[src/rtl/spi_slave_pkg.sv]
// Shared types and helpers for the register-bank SPI slave.
package spi_slave_pkg;

  typedef enum logic [2:0] {
    IDLE,
    CMD,
    DATA_WR,
    DATA_RD,
    WAIT_CS
  } spi_state_t;

  // The R/W flag sits in the MSB of the command word.
  function automatic int cmd_wr_bit_of(input int width);
    return width - 1;
  endfunction

  function automatic bit sample_on_leading(input bit cpha);
    return !cpha;
  endfunction

endpackage

[src/rtl/spi_slave_regs_sync.sv]
// Multi-flop synchroniser for one asynchronous pin, plus edge detection
// against a previous-value flop.
module spi_sync_edge #(
  parameter int SYNC_STAGES = 2
) (
  input  logic clk,
  input  logic din,
  output logic level,
  output logic rise,
  output logic fall
);

  logic [SYNC_STAGES-1:0] sync_q;
  logic                   prev_q;

  always_ff @(posedge clk) begin
    sync_q <= {sync_q[SYNC_STAGES-2:0], din};
    prev_q <= sync_q[SYNC_STAGES-1];
  end

  assign level = sync_q[SYNC_STAGES-1];
  assign rise  = level & ~prev_q;
  assign fall  = ~level & prev_q;

endmodule

[src/rtl/spi_slave_regs.sv]
// SPI slave with auto-incrementing register bank, oversampled in the clk domain.
// Optional MISO echo of received write words: define SPI_SLAVE_WR_ECHO_EN.
module spi_slave_regs
  import spi_slave_pkg::*;
#(
  parameter int WIDTH       = 8,
  parameter int ADDR_W      = 3,
  parameter bit CPOL        = 1'b0,
  parameter bit CPHA        = 1'b0,
  parameter int SYNC_STAGES = 2
) (
  input  logic                          clk,
  input  logic                          rst,
  input  logic                          spi_sclk,
  input  logic                          spi_cs_n,
  input  logic                          spi_mosi,
  output logic                          spi_miso,
  output logic                          spi_miso_oe,
  output logic [WIDTH*(2**ADDR_W)-1:0]  reg_q,
  output logic                          wr_strobe,
  output logic [ADDR_W-1:0]             wr_addr,
  output logic                          busy
);

  localparam int              CMD_WR_BIT  = cmd_wr_bit_of(WIDTH);
  localparam int              DEPTH       = 2 ** ADDR_W;
  localparam int              CNT_W       = (WIDTH > 1) ? $clog2(WIDTH) : 1;
  localparam logic [CNT_W-1:0] LAST_BIT   = CNT_W'(WIDTH - 1);
  localparam bit              SAMPLE_LEAD = sample_on_leading(CPHA);

  logic       sclk_rise, sclk_fall, cs_n_s, mosi_s;
  logic       sclk_level_unused;
  logic [3:0] edges_unused;

  spi_sync_edge #(.SYNC_STAGES(SYNC_STAGES)) u_sync_sclk (
    .clk(clk), .din(spi_sclk), .level(sclk_level_unused), .rise(sclk_rise), .fall(sclk_fall)
  );
  spi_sync_edge #(.SYNC_STAGES(SYNC_STAGES)) u_sync_cs (
    .clk(clk), .din(spi_cs_n), .level(cs_n_s), .rise(edges_unused[0]), .fall(edges_unused[1])
  );
  spi_sync_edge #(.SYNC_STAGES(SYNC_STAGES)) u_sync_mosi (
    .clk(clk), .din(spi_mosi), .level(mosi_s), .rise(edges_unused[2]), .fall(edges_unused[3])
  );

  logic lead_edge, trail_edge, sample_edge, shift_edge;
  assign lead_edge   = CPOL ? sclk_fall : sclk_rise;
  assign trail_edge  = CPOL ? sclk_rise : sclk_fall;
  assign sample_edge = SAMPLE_LEAD ? lead_edge : trail_edge;
  assign shift_edge  = SAMPLE_LEAD ? trail_edge : lead_edge;

  spi_state_t state_q, state_d;
  logic       active;
  assign active = (state_q == CMD) || (state_q == DATA_WR) || (state_q == DATA_RD);

  // rx_shift keeps only WIDTH-1 bits: the newest bit is merged combinationally.
  logic [WIDTH-2:0]  rx_shift;
  logic [WIDTH-1:0]  rx_next, tx_shift, echo_word;
  logic [CNT_W-1:0]  bit_cnt;
  logic [ADDR_W-1:0] addr_q, cmd_addr;
  logic              tx_loaded, word_done;
  logic [WIDTH-1:0]  bank [DEPTH];

  assign rx_next   = {rx_shift, mosi_s};
  assign cmd_addr  = rx_next[ADDR_W-1:0];
  assign word_done = active && sample_edge && (bit_cnt == LAST_BIT);

`ifdef SPI_SLAVE_WR_ECHO_EN
  assign echo_word = rx_next;
`else
  assign echo_word = '0;
`endif

  always_ff @(posedge clk) begin
    if (rst) state_q <= cs_n_s ? IDLE : WAIT_CS;
    else     state_q <= state_d;
  end

  always_comb begin
    state_d = state_q;
    case (state_q)
      IDLE:    if (!cs_n_s) state_d = CMD;
      CMD: begin
        if (word_done) state_d = rx_next[CMD_WR_BIT] ? DATA_WR : DATA_RD;
        if (cs_n_s)    state_d = IDLE;
      end
      DATA_WR: if (cs_n_s) state_d = IDLE;
      DATA_RD: if (cs_n_s) state_d = IDLE;
      WAIT_CS: if (cs_n_s) state_d = IDLE;
      default: state_d = IDLE;
    endcase
  end

  always_ff @(posedge clk) begin
    if (active && sample_edge) rx_shift <= rx_next[WIDTH-2:0];
  end

  always_ff @(posedge clk) begin
    if (rst) begin
      for (int i = 0; i < DEPTH; i++) bank[i] <= '0;
      tx_shift  <= '0;
      tx_loaded <= 1'b0;
      spi_miso  <= 1'b0;
      wr_strobe <= 1'b0;
      wr_addr   <= '0;
      bit_cnt   <= '0;
      addr_q    <= '0;
    end else begin
      wr_strobe <= 1'b0;
      if (!active) begin
        bit_cnt   <= '0;
        tx_shift  <= '0;
        tx_loaded <= 1'b0;
        spi_miso  <= 1'b0;
      end else begin
        if (sample_edge) bit_cnt <= (bit_cnt == LAST_BIT) ? '0 : bit_cnt + 1'b1;
        // The first shift edge after a load presents the MSB without shifting.
        if (shift_edge) begin
          if (tx_loaded) begin
            spi_miso  <= tx_shift[WIDTH-1];
            tx_loaded <= 1'b0;
          end else begin
            tx_shift <= {tx_shift[WIDTH-2:0], 1'b0};
            spi_miso <= tx_shift[WIDTH-2];
          end
        end
        // A write completing alongside CS_N rising still commits.
        if (word_done) begin
          tx_loaded <= 1'b1;
          case (state_q)
            CMD: begin
              if (rx_next[CMD_WR_BIT]) begin
                addr_q   <= cmd_addr;
                tx_shift <= echo_word;
              end else begin
                addr_q   <= cmd_addr + 1'b1;
                tx_shift <= bank[cmd_addr];
              end
            end
            DATA_WR: begin
              bank[addr_q] <= rx_next;
              wr_strobe    <= 1'b1;
              wr_addr      <= addr_q;
              addr_q       <= addr_q + 1'b1;
              tx_shift     <= echo_word;
            end
            DATA_RD: begin
              tx_shift <= bank[addr_q];
              addr_q   <= addr_q + 1'b1;
            end
            default: ;
          endcase
        end
      end
    end
  end

  for (genvar i = 0; i < DEPTH; i++) begin : g_reg_q
    assign reg_q[i*WIDTH +: WIDTH] = bank[i];
  end

  assign spi_miso_oe = active;
  // WAIT_CS is a lockout, not a transaction, so it does not raise busy.
  assign busy        = active;

endmodule

[config.mk]
export PLATFORM = ihp-sg13g2
export DESIGN_NAME = spi_slave_regs
export DESIGN_NICKNAME = d
export VERILOG_FILES = /design/src/rtl/spi_slave_pkg.sv /design/src/rtl/spi_slave_regs_sync.sv /design/src/rtl/spi_slave_regs.sv
export SDC_FILE = /design/constraint.sdc
export NUM_CORES = 1
export LEC_CHECK = 0
export ABC_AREA = 1
export BUFFER_PORTS_ARGS = -buffer_cell sg13g2_buf_2
export CAP_MARGIN = 10
export CORE_MARGIN = 20
export CORE_UTILIZATION = 50
export CTS_CLUSTER_DIAMETER = 30
export DETAILED_ROUTE_END_ITERATION = 6
export GPL_ROUTABILITY_DRIVEN = 0
export PLACE_DENSITY_LB_ADDON = 0.1
export SLEW_MARGIN = 5
export SYNTH_ARGS = -nofsm -noshare
export SYNTH_HDL_FRONTEND = slang
export SYNTH_SLANG_ARGS = --single-unit
[constraint.sdc]
create_clock -name clk -period 1.17 [get_ports clk]
set_input_delay 0.117 -clock clk [delete_from_list [all_inputs] [get_ports clk]]
set_output_delay 0.117 -clock clk [all_outputs]
set_load 0.01 [all_outputs]
# After elaboration in Yosys (flattened, before gate mapping)
# Memory sizes are Yosys's and may differ from the RTL's. A register that Yosys moved wholly into a read port is not among the register bits.
# Index checks and enable logic that the tools add are counted.
[totals]
n_memories = 1
register_bits = 37
ramBits = 64
[memory_table]
columns = ["name", "depth", "word_bits", "read_ports", "rd_ports_with_merged_regs", "wr", "line", "source"]
rows = [
  ["bank", 8, 8, 10, 1, 8, "spi_slave_regs.sv:61", "logic [WIDTH-1:0] bank [DEPTH];"],
]
[op_classes]
add_sub_neg = 3
n_reduce_logical = 14
n_eq_ne = 8
muxes = 31
n_bitwise = 5
[ops]
columns = ["operator", "count"]
rows = [
  ["$mux 8", 5],
  ["$mux 3", 11],
  ["$pmux 8 s3", 1],
  ["$mux 1", 12],
  ["$add 3x1->3 const B", 3],
  ["$pmux 3 s3", 1],
  ["$reduce_and 3->1", 3],
  ["$reduce_or 8->1", 1],
  ["$eq 3x2->1 const B", 2],
  ["$eq 3x3->1 const B", 2],
  ["$pmux 3 s2", 1],
  ["$ne 4x3->1 const B", 1],
  ["$reduce_bool 2->1", 2],
  ["$reduce_or 2->1", 2],
  ["$eq 3x1->1 const B", 1],
  ["$logic_not 3->1", 1],
  ["$ne 3x1->1 const B", 1],
  ["$ne 3x3->1 const B", 1],
  ["$not 1->1", 3],
  ["$reduce_or 3->1", 1],
  ["$and 1x1->1", 2],
  ["$logic_and 1x1->1", 2],
  ["$logic_or 1x1->1", 2],
]

# Logic depth before layout (Yosys ltp)
# Gate-level depths: netlist of the first run.
[depth]
depth_word = 11
mapped_depth = 11
mapped_depth_nobuf = 10

# Modules after synthesis
# From an unflattened synthesis of the first run, not the netlist that was laid out.
[unflattened]
hier_cells = 825
area_unflattened_um2 = 11006.2
[modules_own_cells]
columns = ["module", "cells_per_inst", "area_each_um2", "n_inst"]
rows = [
  ["spi_slave_regs", 801, 10434.6, 1],
  ["spi_sync_edge", 8, 190.5, 3],
]

# Worst setup path before layout of the first run
# No wires, ideal clock.
[synth_timing]
path_type = "flip-flop to flip-flop"
start = "reg state_q[2]"
end = "mem bank[2][4]"
setup_time_ps = 119
required_time_ps = 1051
path_slack_ps = -109
t_arrival_ps = 1160
period_less_slack_ps = 1279
stages_incl_launch_ff = 11
cell_sequence = "dfrbpq_1 buf_4 inv_2 nor2b_2 nand2_2 nor2_2 nand2_2 nor3_2 buf_8 nand3_1 nand2_1"
[synth_lines]
columns = ["item", "line", "source"]
rows = [
  ["start, declared", "spi_slave_regs.sv:51", "spi_state_t state_q, state_d;"],
  ["start signal, assigned", "spi_slave_regs.sv:74", "if (rst) state_q <= cs_n_s ? IDLE : WAIT_CS;"],
  ["start signal, assigned", "spi_slave_regs.sv:75", "else state_q <= state_d;"],
  ["end, declared", "spi_slave_regs.sv:61", ""],
]

# Final worst setup path of the first run
[layout_timing]
start = "reg state_q[1]"
end = "reg state_q[1]"
[layout_between]
elab_chain_cells = 7
elab_cells_between_ends = 16
classes_between = "eq/ne: 7; mux: 2; reduce/logical: 7"
[layout_rtl]
columns = ["item", "line", "source"]
rows = [
  ["$eq 3x1->1 / $eq 3x2->1 (equally long branches)", "spi_slave_regs.sv:53, spi_slave_regs.sv:80", ""],
  ["$logic_or 1x1->1 (2 in a row)", "spi_slave_regs.sv:53", "assign active = (state_q == CMD) || (state_q == DATA_WR) || (state_q == DATA_RD);"],
  ["$logic_and 1x1->1 (2 in a row)", "spi_slave_regs.sv:65", "assign word_done = active && sample_edge && (bit_cnt == LAST_BIT);"],
  ["$ne 4x3->1 (no line)", "n/a", ""],
  ["$reduce_and 3->1 (no line)", "n/a", ""],
]
# Several ways; a longest one is shown, not always the timed one.
# A chain may end at the register's enable or synchronous reset.

==> summary.md, run 1 <==
| Metric | Value |
|---|---|
| WL final | `26,700 um` |
| Critical Setup Path Class | `register to register` |
| N_taps | `0` |
| Slew HR | `90.6%` |
| Pwr Density | `662 nW/um^2` |
| Post-DP HPWL | `20,500 um` |
| Worst-Margin Slew | `0.237 ns` |
| Clock-pin slew on the worst setup and hold paths | `0.03 ns` |
| Initial Util | `51.4%` |
| Netlist Area Pre-Place | `10,300 sq um` |
| Max Cap Viol | `0` |
| Sequential fraction of the synthesis area | `49.3%` |
| CTS sink count | `104` |
| H-tree Lvls | `4` |
| Vias per cell | `5.79` |
| Post-Syn Instances | `750` |
| Critical path arrival | `1.46 ns` |
| DRT iter0 DRCs | `451` |
| DIE AREA | `33,700 sq um` |
| Clock skew | `0.00335 ns` |
| First-pass GRT wire length | `40,000 um` |
| Cell at the root of the clock tree | `buf_8` |
| Number of antenna diodes | `0` |
| Req. time, crit path | `1.34 ns` |
| Die width | `184 um` |
| Fraction of layout cells with a size suffix above 1 | `17.9%` |
| Fin area | `13,700 sq um` |
| Pre-antenna DRT Iters | `5` |
| Final WS setup | `-0.111 ns` |
| Ys Warns | `1` |
| Core Box Area | `20,100 sq um` |
| Fin Setup TNS | `-2.28 ns` |
| Total track usage | `10.6%` |
| Endpoints failing setup | `61` |
| Antenna violations before repair | `0` |
| Max-fanout violation count | `1` |
| Register bit count reported by yosys | `104` |
| Gr ovfl total | `0` |
| Failing checks | `fanout limit, setup timing` |
| Vias in the first global route | `5,841` |
| Clock insertion delay at the later pin of the skew report | `0.30 ns` |
| Fin nets | `1,038` |
| IO buf count | `75` |
| Final core occ | `68.2%` |
| Max Buffers Root-to-Sink | `2` |
| CTS tree | `done` |
| RSZ-0062 raised after global routing | `true` |
| Site Rows | `37` |
| CP Max Fanout | `4` |
| Tmin final | `1.28 ns` |
| Die H | `184 um` |
| Status | `finished with violations` |
| Place WS | `-0.112 ns` |
| Layout area overhead | `32.6%` |
| Max Clk Rate | `0.781 GHz` |
| Leakage | `0.470 uW` |
| Routed vias | `6,017` |
| Synthesized area per cell | `13.8 sq um` |
| Final critical-path share of the clock period | `109%` |
| Startpoint class of the critical path | `register` |
| Largest net degree at the start of global routing | `17` |
| Dpl cell area | `12,500 sq um` |
| Antenna Nets Post-Route | `0` |
| Drc violations | `0` |
| Synth unique cells | `27` |
| Worst vdd ir | `0.0252 V` |
| Number of top-level pins | `76` |
| Crit end category | `register` |
| Fin. max-slew vios | `0` |
| HP Class | `input pin to register` |
| CTS buffer count | `17` |
| Per-cell routed wire length | `25.7 um` |
| Hold violation count in the final report | `0` |
==> worst max-delay path, cell delays in order (launching register included) <==
cell and delay (ns):
dfrbpq_2 0.21, nor2_1 0.10, nor2b_2 0.05, nand2_2 0.04, buf_2 0.08, nor2_2 0.04
buf_2 0.08, buf_8 0.08, o21ai_1 0.15, buf_2 0.15, nor2_2 0.04, a21oi_1 0.08
nor2_1 0.04
==> final timing paths <==
| check | start | slack (ns) | end | cells past startpoint |
|---|---|---|---|---|
| setup / recovery | state_q[1] | -0.11 | state_q[1] | 12 |
| hold / removal | rst | 0.15 | register | 4 |
| setup reg to reg | state_q[1] | -0.11 | state_q[1] | 12 |
| hold reg to reg | u_sync_cs.sync_q[0] | 0.19 | u_sync_cs.sync_q[1] | 0 |
==> kinds of logic after synthesis <==
family | Yosys count | synth area share [%]
AND/OR/NAND/NOR | 389 | 30.8
AO/OA/AOI/OAI | 143 | 12.6
buffers and inverters | 111 | 6.94
flip-flops | 104 | 49.3
XOR/XNOR | 2 | 0.281
other | 1 | 0.0703
==> layer usage <==
metal / routed length [um] / track usage [%] / part of all wire (%) / vias to the layer above
Metal5: 35 / 0 / 0.13 / -
Metal4: 1850 / 0.645 / 6.9 / 4
Metal3: 11300 / 16.2 / 42 / 297
Metal2: 13500 / 26.9 / 50 / 2703
Metal1: - / - / - / 3013
==> report_power, final <==
part | internal (uW) | total (uW) | switching (uW)
Combinational | 335 | 976 | 641
Clock | 2070 | 3140 | 1070
Sequential | 4890 | 4950 | 53.8
==> state kept, by name (all words and copies together), names as in the netlist, named ones only <==
name / cells
rx_shift: 7
u_sync_mosi.sync_q: 2
u_sync_cs.sync_q: 2
tx_loaded: 1
state_q: 3
tx_shift: 8
wr_strobe: 1
wr_addr: 3
spi_miso: 1
u_sync_sclk.prev_q: 1
addr_q: 3
bit_cnt: 3
u_sync_sclk.sync_q: 2
bank: 64
==> final cells by class <==
class | count | area (sq um)
Clock buffer | 17 | 749
Tie cell | 104 | 755
Inverter | 66 | 394
Multi-Input combinational cell | 534 | 4560
Sequential cell | 104 | 5110
Clock inverter | 8 | 43.5
Timing Repair Buffer | 206 | 2080
Fill cell | 1068 | 6380
==> synthesized netlist by cell type, drive strengths merged <==
cell	number	share of area, %
xnor2	1	0.14
nand2	194	14
nand3	115	10
nor3	13	1.3
dfrbpq	104	49
xor2	1	0.14
nand2b	9	0.79
tiehi	1	0.070
and2	1	0.088
nor2	30	2.2
a22oi	1	0.11
buf	45	3.4
and3	1	0.12
nand4	3	0.32
o21ai	96	8.4
inv	66	3.5
a21oi	46	4.0
nand3b	1	0.12
nor2b	22	2.0
==> what timing repair did <==
item / 4_1_cts / 5_1_grt
hold buffers: 3 / 0
pin swaps: 4 / 13
gates resized for setup: 8 / 55
endpoints found under the hold margin: 3 / 0
endpoints found under the setup margin: 72 / 90
setup buffers: 15 / 8
==> layout by cell type, fill, tap and decap left out <==
master	count
a21oi_1	45
a21oi_2	1
a22oi_1	1
and2_1	1
and3_1	1
buf_1	72
buf_16	16
buf_2	100
buf_4	14
buf_8	18
dfrbpq_1	98
dfrbpq_2	6
dlygate4sd3_1	3
inv_1	65
inv_2	6
inv_4	2
inv_8	1
nand2_1	184
nand2_2	10
nand2b_1	9
nand3_1	115
nand3b_1	1
nand4_1	3
nor2_1	23
nor2_2	7
nor2b_1	20
nor2b_2	2
nor3_1	10
nor3_2	3
o21ai_1	96
tiehi	104
xnor2_1	1
xor2_1	1
==> stage by stage <==
| stage | hold slack [ns] | std cells | total power (uW) |
|---|---|---|---|
| 4_1_cts | 0.122 | 1035 | 9030 |
| 5_1_grt | 0.158 | 1039 | 9300 |
| 6_report | 0.151 | 1039 | 9060 |
| 3_5_place_dp | 0.187 | 992 | 5870 |
| 3_3_place_gp | 0.185 | 992 | 5860 |
| 2_1_floorplan | 0.149 | 853 | 5490 |
Note: power is estimated with default switching activity, not from simulation.
==> inputs of run 2 (changes only) <==
--- a/config.mk
+++ b/config.mk
@@ -13,8 +13,10 @@
 export CTS_CLUSTER_DIAMETER = 30
 export DETAILED_ROUTE_END_ITERATION = 6
 export GPL_ROUTABILITY_DRIVEN = 0
+export MAX_ROUTING_LAYER = Metal4
 export PLACE_DENSITY_LB_ADDON = 0.1
 export SLEW_MARGIN = 5
 export SYNTH_ARGS = -nofsm -noshare
 export SYNTH_HDL_FRONTEND = slang
+export SYNTH_HIERARCHICAL = 1
 export SYNTH_SLANG_ARGS = --single-unit
==> summary.md, run 2 <==
| Metric | Value |
|---|---|
| Status | `finished with violations (unchanged)` |
| Failing checks | `fanout limit, setup timing (unchanged)` |
| Worst hold slack | `0.192 ns (was 0.151 ns)` |
| DIE AREA | `35,000 sq um (was 33,700 sq um)` |
| Gr ovfl total | `0 (unchanged)` |
| Largest net degree at the start of global routing | `17 (unchanged)` |
| Ys Warns | `6 (was 1)` |
| Fin nets | `1,085 (was 1,038)` |
| Post-DP HPWL | `21,800 um (was 20,500 um)` |
| Die H | `187 um (was 184 um)` |
| Post-route insts no fill | `1,086 (was 1,039)` |
| Multi-input logic area | `4850 sq um (was 4560 sq um)` |
| Routed vias | `6,308 (was 6,017)` |
| Top reg by flops | `bank (unchanged)` |
| First-pass GRT wire length | `41,400 um (was 40,000 um)` |
| Leakage | `0.508 uW (was 0.470 uW)` |
| Reg2Reg Depth | `11 (was 12)` |
| Largest regs | `bank x64, tx_shift x8, rx_shift x7 (unchanged)` |
| Clock skew | `0.00633 ns (was 0.00335 ns)` |
| Crit path max-delay family | `simple AND/OR/NAND/NOR gates (was buffers and inverters)` |
| Metal2 WL | `13,900 um (was 13,500 um)` |
| Per-cell routed wire length | `25.4 um (was 25.7 um)` |
| Max-fanout violation count | `1 (unchanged)` |
| Max Clk Rate | `0.805 GHz (was 0.781 GHz)` |
| Worst-Margin Slew | `0.345 ns (was 0.237 ns)` |
| CTS sink count | `104 (unchanged)` |
| DRT iter0 DRCs | `486 (was 451)` |
| Max incr delay on CP | `0.19 ns (was 0.21 ns)` |
| Commonest non-fill, non-tap cell in the layout | `nand2_1 (unchanged)` |
| N_taps | `0 (unchanged)` |
| Hold Path Stages | `0 (was 4)` |
| Antenna violations before repair | `0 (unchanged)` |
| H-tree Lvls | `4 (unchanged)` |
| CTS buffer count | `17 (unchanged)` |
| Final critical-path share of the clock period | `106% (was 109%)` |
| Vias per cell | `5.81 (was 5.79)` |
| Total power | `9260 uW (was 9060 uW)` |
| WL final | `27,600 um (was 26,700 um)` |
| CP max-delay cell | `dfrbpq_2 (unchanged)` |
| Number of top-level pins | `76 (unchanged)` |
| Startpoint class of the critical path | `register (unchanged)` |
| Fin. max-slew vios | `0 (unchanged)` |
| Metal3 WL post-DR | `12,300 um (was 11,300 um)` |
| Site Rows | `38 (was 37)` |
| Req. time, crit path | `1.35 ns (was 1.34 ns)` |
| Netlist Area Pre-Place | `10,800 sq um (was 10,300 sq um)` |
| Max Cap Viol | `0 (unchanged)` |
| DP Cell Count | `1,044 (was 992)` |
| Total track usage | `14.3% (was 10.6%)` |
| Tmin final | `1.24 ns (was 1.28 ns)` |
| Layout area overhead | `30.9% (was 32.6%)` |
| Metal4 WL post-DR | `1360 um (was 1850 um)` |
| Synthesized area per cell | `13.3 sq um (was 13.8 sq um)` |
| Antenna Nets Post-Route | `0 (unchanged)` |
| Largest register FFs | `64 (unchanged)` |
| RSZ-0062 raised after global routing | `true (unchanged)` |
| Final WS setup | `-0.0724 ns (was -0.111 ns)` |
| Max Buffers Root-to-Sink | `2 (unchanged)` |
| RR Startpoint | `u_sync_sclk/sync_q[1] (was state_q[1])` |
| Worst vdd ir | `0.0280 V (was 0.0252 V)` |
| Most frequent cells in the layout | `nand2_1, nand3_1, tiehi, dfrbpq_1, buf_2 (was nand2_1, nand3_1, tiehi, buf_2, dfrbpq_1)` |
| CTS tree | `done (unchanged)` |
| Pre-antenna DRT Iters | `4 (was 5)` |
| Buf/Inv on CP | `3 (was 4)` |
| Fill count | `1,124 (was 1,068)` |
| Clock insertion delay at the later pin of the skew report | `0.30 ns (about the same)` |
| Fraction of layout cells with a size suffix above 1 | `17.5% (was 17.9%)` |
| HP Class | `register to register (was input pin to register)` |
| Number of antenna diodes | `0 (unchanged)` |
| Clock-pin slew on the worst setup and hold paths | `0.03 ns (about the same)` |
| Slew HR | `86.2% (was 90.6%)` |
| CP Max Fanout | `8 (was 4)` |
| Vias in the first global route | `6,090 (was 5,841)` |
| Reg area | `5100 sq um (was 5110 sq um)` |
| Worst Setup SP | `u_sync_sclk/sync_q[1] (was state_q[1])` |
| Pwr Density | `653 nW/um^2 (was 662 nW/um^2)` |
| Hold violation count in the final report | `0 (unchanged)` |
| Crit end category | `register (unchanged)` |
| Core Box Area | `21,100 sq um (was 20,100 sq um)` |
| Post-Syn Instances | `815 (was 750)` |
| Critical path arrival | `1.42 ns (was 1.46 ns)` |
| Worst path depth | `11 (was 12)` |
| Drc violations | `0 (unchanged)` |
| Critical Setup Path Class | `register to register (unchanged)` |
| Endpoints failing setup | `58 (was 61)` |
| IO buf count | `75 (unchanged)` |
| Cell Chain, Critical Path | `inv_2 -> nor2_2 -> nand2_2 -> nor2_2 -> nand3_1 -> nor2_2 -> buf_8 -> nand3_1 -> buf_4 -> nand3_1 -> nand2_1 (was nor2_1 -> nor2b_2 -> nand2_2 -> buf_2 -> nor2_2 -> buf_2 -> buf_8 -> o21ai_1 -> buf_2 -> nor2_2 -> a21oi_1 -> nor2_1)` |
| Die width | `187 um (was 184 um)` |
| Initial Util | `51.4% (about the same)` |
| Cell at the root of the clock tree | `buf_8 (unchanged)` |
| Worst Hold Launch | `u_sync_cs/sync_q[0] (was rst)` |
## run 2: worst reg2reg max path: stages, from the launching register on
cell and delay (ns):
dfrbpq_2 0.19, inv_2 0.03, nor2_2 0.06, nand2_2 0.06
nor2_2 0.07, nand3_1 0.12, nor2_2 0.12, buf_8 0.11
nand3_1 0.13, buf_4 0.14, nand3_1 0.05, nand2_1 0.05
## run 2: path summary, 6_finish.rpt
path	end	slack, ns
setup / recovery	bank[3][7]	-0.07
setup reg to reg	bank[3][7]	-0.07
hold reg to reg	u_sync_cs/sync_q[1]	0.19
hold / removal	u_sync_cs/sync_q[1]	0.19
## run 2: final cells by class
cell class	count	area share, %
sequential	104	36.0
clock buffer	17	5.28
clock inverter	8	0.307
multi-input combinational	568	34.2
timing repair buffer	206	15.8
tie	104	5.32
inverter	79	3.15
## run 2: timing repair
item | in CTS | in global routing
hold buffers | 4 | 0
pin swaps | 8 | 13
setup buffers | 11 | 6
setup endpoints to repair | 57 | 87
resized for setup | 14 | 32
endpoints found under the hold margin | 4 | 0
## run 2: stage by stage
stage,setup WS [ns],TNS [ns],area (sq um),util (%)
after floorplan,-0.0418,-0.982,11600,-
after global placement,-0.0385,-1.36,12900,61.3
after detailed placement,-0.0789,-2.71,12900,61.3
after CTS,-0.0774,-2.02,14000,66.1
after global routing,-0.153,-7.17,14200,67.2
final,-0.0724,-1.82,14200,67.2
## run 2: metal layers
layer	vias to the layer above	GRT usage (%)	share of wire, %
Metal1	3139	-	-
Metal2	2899	25.4	50
Metal3	270	16.7	45
Metal4	0	0.0127	4.9
Metal5	-	-	0
## run 2: report_power, final
group | total, uW | internal (uW) | switching, uW
clock | 3150 | 2070 | 1080
sequential | 4980 | 4910 | 77.9
combinational | 1130 | 383 | 745
total | 9260 | 7360 | 1900
==> inputs of run 3 (changes only) <==
==> constraint.sdc (replaced) <==
create_clock -name clk -period 1.17 [get_ports clk]
set_input_delay 0.117 -clock clk [delete_from_list [all_inputs] [get_ports clk]]
set_output_delay 0.117 -clock clk [all_outputs]
set_load 0.05 [all_outputs]
==> summary.md, run 3 (synthesis results as in run 2) <==
| Metric | Value |
|---|---|
| Status | `finished with violations (unchanged)` |
| Failing checks | `fanout limit, setup timing (unchanged)` |
| CTS buffer count | `17 (unchanged)` |
| Critical path arrival | `1.48 ns (was 1.42 ns)` |
| Reg-to-reg critical path endpoint | `bank[3][4] (was bank[3][7])` |
| Startpoint class of the critical path | `register (unchanged)` |
| WHS Endpoint | `u_sync_cs/sync_q[1] (unchanged)` |
| Drc violations | `0 (unchanged)` |
| Post-DP HPWL | `22,000 um (was 21,800 um)` |
| DIE AREA | `35,000 sq um (unchanged)` |
| Place WS | `-0.115 ns (was -0.0789 ns)` |
| Core Box Area | `21,100 sq um (unchanged)` |
| H-tree Lvls | `4 (unchanged)` |
| Fin. max-slew vios | `0 (unchanged)` |
| Hold Path Stages | `0 (unchanged)` |
| Metal3 global-route usage | `17.2% (was 16.7%)` |
| Final critical-path share of the clock period | `111% (was 106%)` |
| Req. time, crit path | `1.35 ns (about the same)` |
| Most utilized layer in the global route result | `Metal2 (unchanged)` |
| Clock skew | `0.00966 ns (was 0.00633 ns)` |
| Clock-pin slew on the worst setup and hold paths | `0.03 ns (about the same)` |
| Antenna Nets Post-Route | `0 (unchanged)` |
| Fraction of layout cells with a size suffix above 1 | `18.5% (was 17.5%)` |
| Number of top-level pins | `76 (unchanged)` |
| Die H | `187 um (unchanged)` |
| Worst Hold Launch | `u_sync_cs/sync_q[0] (unchanged)` |
| Leakage | `0.502 uW (was 0.508 uW)` |
| Most frequent cells in the layout | `nand2_1, nand3_1, tiehi, dfrbpq_1, buf_2 (unchanged)` |
| Reg2Reg Setup Slack | `-0.13 ns (was -0.07 ns)` |
| Antenna violations before repair | `0 (unchanged)` |
| Die width | `187 um (unchanged)` |
| Site Rows | `38 (unchanged)` |
| N_taps | `0 (unchanged)` |
| Cell at the root of the clock tree | `buf_8 (unchanged)` |
| Worst vdd ir | `0.0175 V (was 0.0280 V)` |
| Max Buffers Root-to-Sink | `2 (unchanged)` |
| Routed vias | `6,169 (was 6,308)` |
| Crit end category | `register (unchanged)` |
| CP Max Fanout | `7 (was 8)` |
| HP Class | `register to register (unchanged)` |
| Number of antenna diodes | `0 (unchanged)` |
| Slew HR | `85.0% (was 86.2%)` |
| Gr ovfl total | `0 (unchanged)` |
| Endpoints failing setup | `64 (was 58)` |
| Top reg by flops | `bank (unchanged)` |
| Metal2 GRT Util | `24.6% (was 25.4%)` |
| Vias in the first global route | `6,128 (was 6,090)` |
| Worst-Margin Slew | `0.375 ns (was 0.345 ns)` |
| Max-fanout violation count | `1 (unchanged)` |
| Clock insertion delay at the later pin of the skew report | `0.31 ns (was 0.30 ns)` |
| Critical Setup Path Class | `register to register (unchanged)` |
| Vias per cell | `5.64 (was 5.81)` |
| Pwr Density | `659 nW/um^2 (was 653 nW/um^2)` |
| Max Cap Viol | `0 (unchanged)` |
| Largest regs | `bank x64, tx_shift x8, rx_shift x7 (unchanged)` |
| IO buf count | `75 (unchanged)` |
| Tmin final | `1.30 ns (was 1.24 ns)` |
| WL final | `28,100 um (was 27,600 um)` |
| Grt Metal4 use | `0.974% (was 0.0127%)` |
| Reg2Reg Depth | `12 (was 11)` |
| Pre-antenna DRT Iters | `4 (unchanged)` |
| First-pass GRT wire length | `41,700 um (was 41,400 um)` |
| Total track usage | `14.5% (was 14.3%)` |
| Max Clk Rate | `0.771 GHz (was 0.805 GHz)` |
| Largest register FFs | `64 (unchanged)` |
| Hold violation count in the final report | `0 (unchanged)` |
| RSZ-0062 raised after global routing | `true (unchanged)` |
| CTS tree | `done (unchanged)` |
| RR Startpoint | `u_sync_sclk/sync_q[1] (unchanged)` |
| Final WS setup | `-0.127 ns (was -0.0724 ns)` |
| DRT iter0 DRCs | `384 (was 486)` |
| Largest net degree at the start of global routing | `17 (unchanged)` |
| Post-route insts no fill | `1,093 (was 1,086)` |
| Fin Setup TNS | `-3.83 ns (was -1.82 ns)` |
| CTS sink count | `104 (unchanged)` |
| Commonest non-fill, non-tap cell in the layout | `nand2_1 (unchanged)` |
| Total power | `9410 uW (was 9260 uW)` |
| Layout area overhead | `31.9% (was 30.9%)` |
| Per-cell routed wire length | `25.7 um (was 25.4 um)` |
| Fin nets | `1,086 (was 1,085)` |
| Initial Util | `51.4% (unchanged)` |
| DP Cell Count | `1,044 (unchanged)` |
-- run 3: changes by cell type in the layout (fill, tap and decap cells not counted), sizes merged --
cell,change
buf,+7
-- run 3: worst max-delay path by stage --
stage / from / cells past startpoint / slack [ns] / endpoint
finish: u_sync_sclk/sync_q[1] / 12 / -0.13 / bank[3][4]
global route: u_sync_sclk/sync_q[1] / 12 / -0.23 / bank[1][4]
CTS: u_sync_sclk/sync_q[1] / 12 / -0.09 / bank[3][6]
detailed placement: u_sync_sclk/sync_q[1] / 12 / -0.11 / bank[3][6]
global placement: u_sync_sclk/sync_q[1] / 12 / -0.12 / bank[3][2]
floorplan: state_q[0] / 10 / -0.13 / bank[1][0]
-- run 3: critical path: stages, from the launching register on --
cell and delay (ns):
dfrbpq_2 0.19, inv_2 0.03, nor2_2 0.06, nand2_2 0.06
nor2_2 0.07, nand3_1 0.14, nor2_2 0.11, buf_8 0.09
nand3_1 0.14, buf_8 0.14, buf_1 0.08, nand3_1 0.04
nand2_1 0.05
-- run 3: report_power, final --
group	switching, uW	internal [uW]	total [uW]
registers	81.6	4910	4990
clock network	1100	2130	3220
logic	773	424	1200
total	1950	7460	9410
-- run 3: per-stage QoR --
stage / utilization (%) / instance area (sq um) / hold slack (ns)
2_1_floorplan: - / 11600 / 0.149
5_1_grt: 67.7 / 14300 / 0.202
3_3_place_gp: 61.5 / 13000 / 0.184
4_1_cts: 66.2 / 14000 / 0.194
3_5_place_dp: 61.5 / 13000 / 0.186
6_report: 67.7 / 14300 / 0.193
-- run 3: cell type report --
class                      count  area (sq um)
sequential                   104          5100
clock buffer                  23           793
fill                        1128          6810
timing repair buffer         207          2250
inverter                      79           455
tie                          104           755
clock inverter                 8          43.5
multi-input combinational    568          4890
-- run 3: per-layer routing --
metal,wire [um],vias up
Metal1,-,3147
Metal2,13700,2761
Metal3,12500,261
Metal4,1840,0
Metal5,0,-
-- run 3: what timing repair did --
item / 4_1_cts / 5_1_grt
setup buffers: 7 / 8
endpoints found under the hold margin: 4 / 0
gates resized for setup: 9 / 45
hold buffers: 4 / 0
pin swaps: 6 / 11
endpoints found under the setup margin: 67 / 84
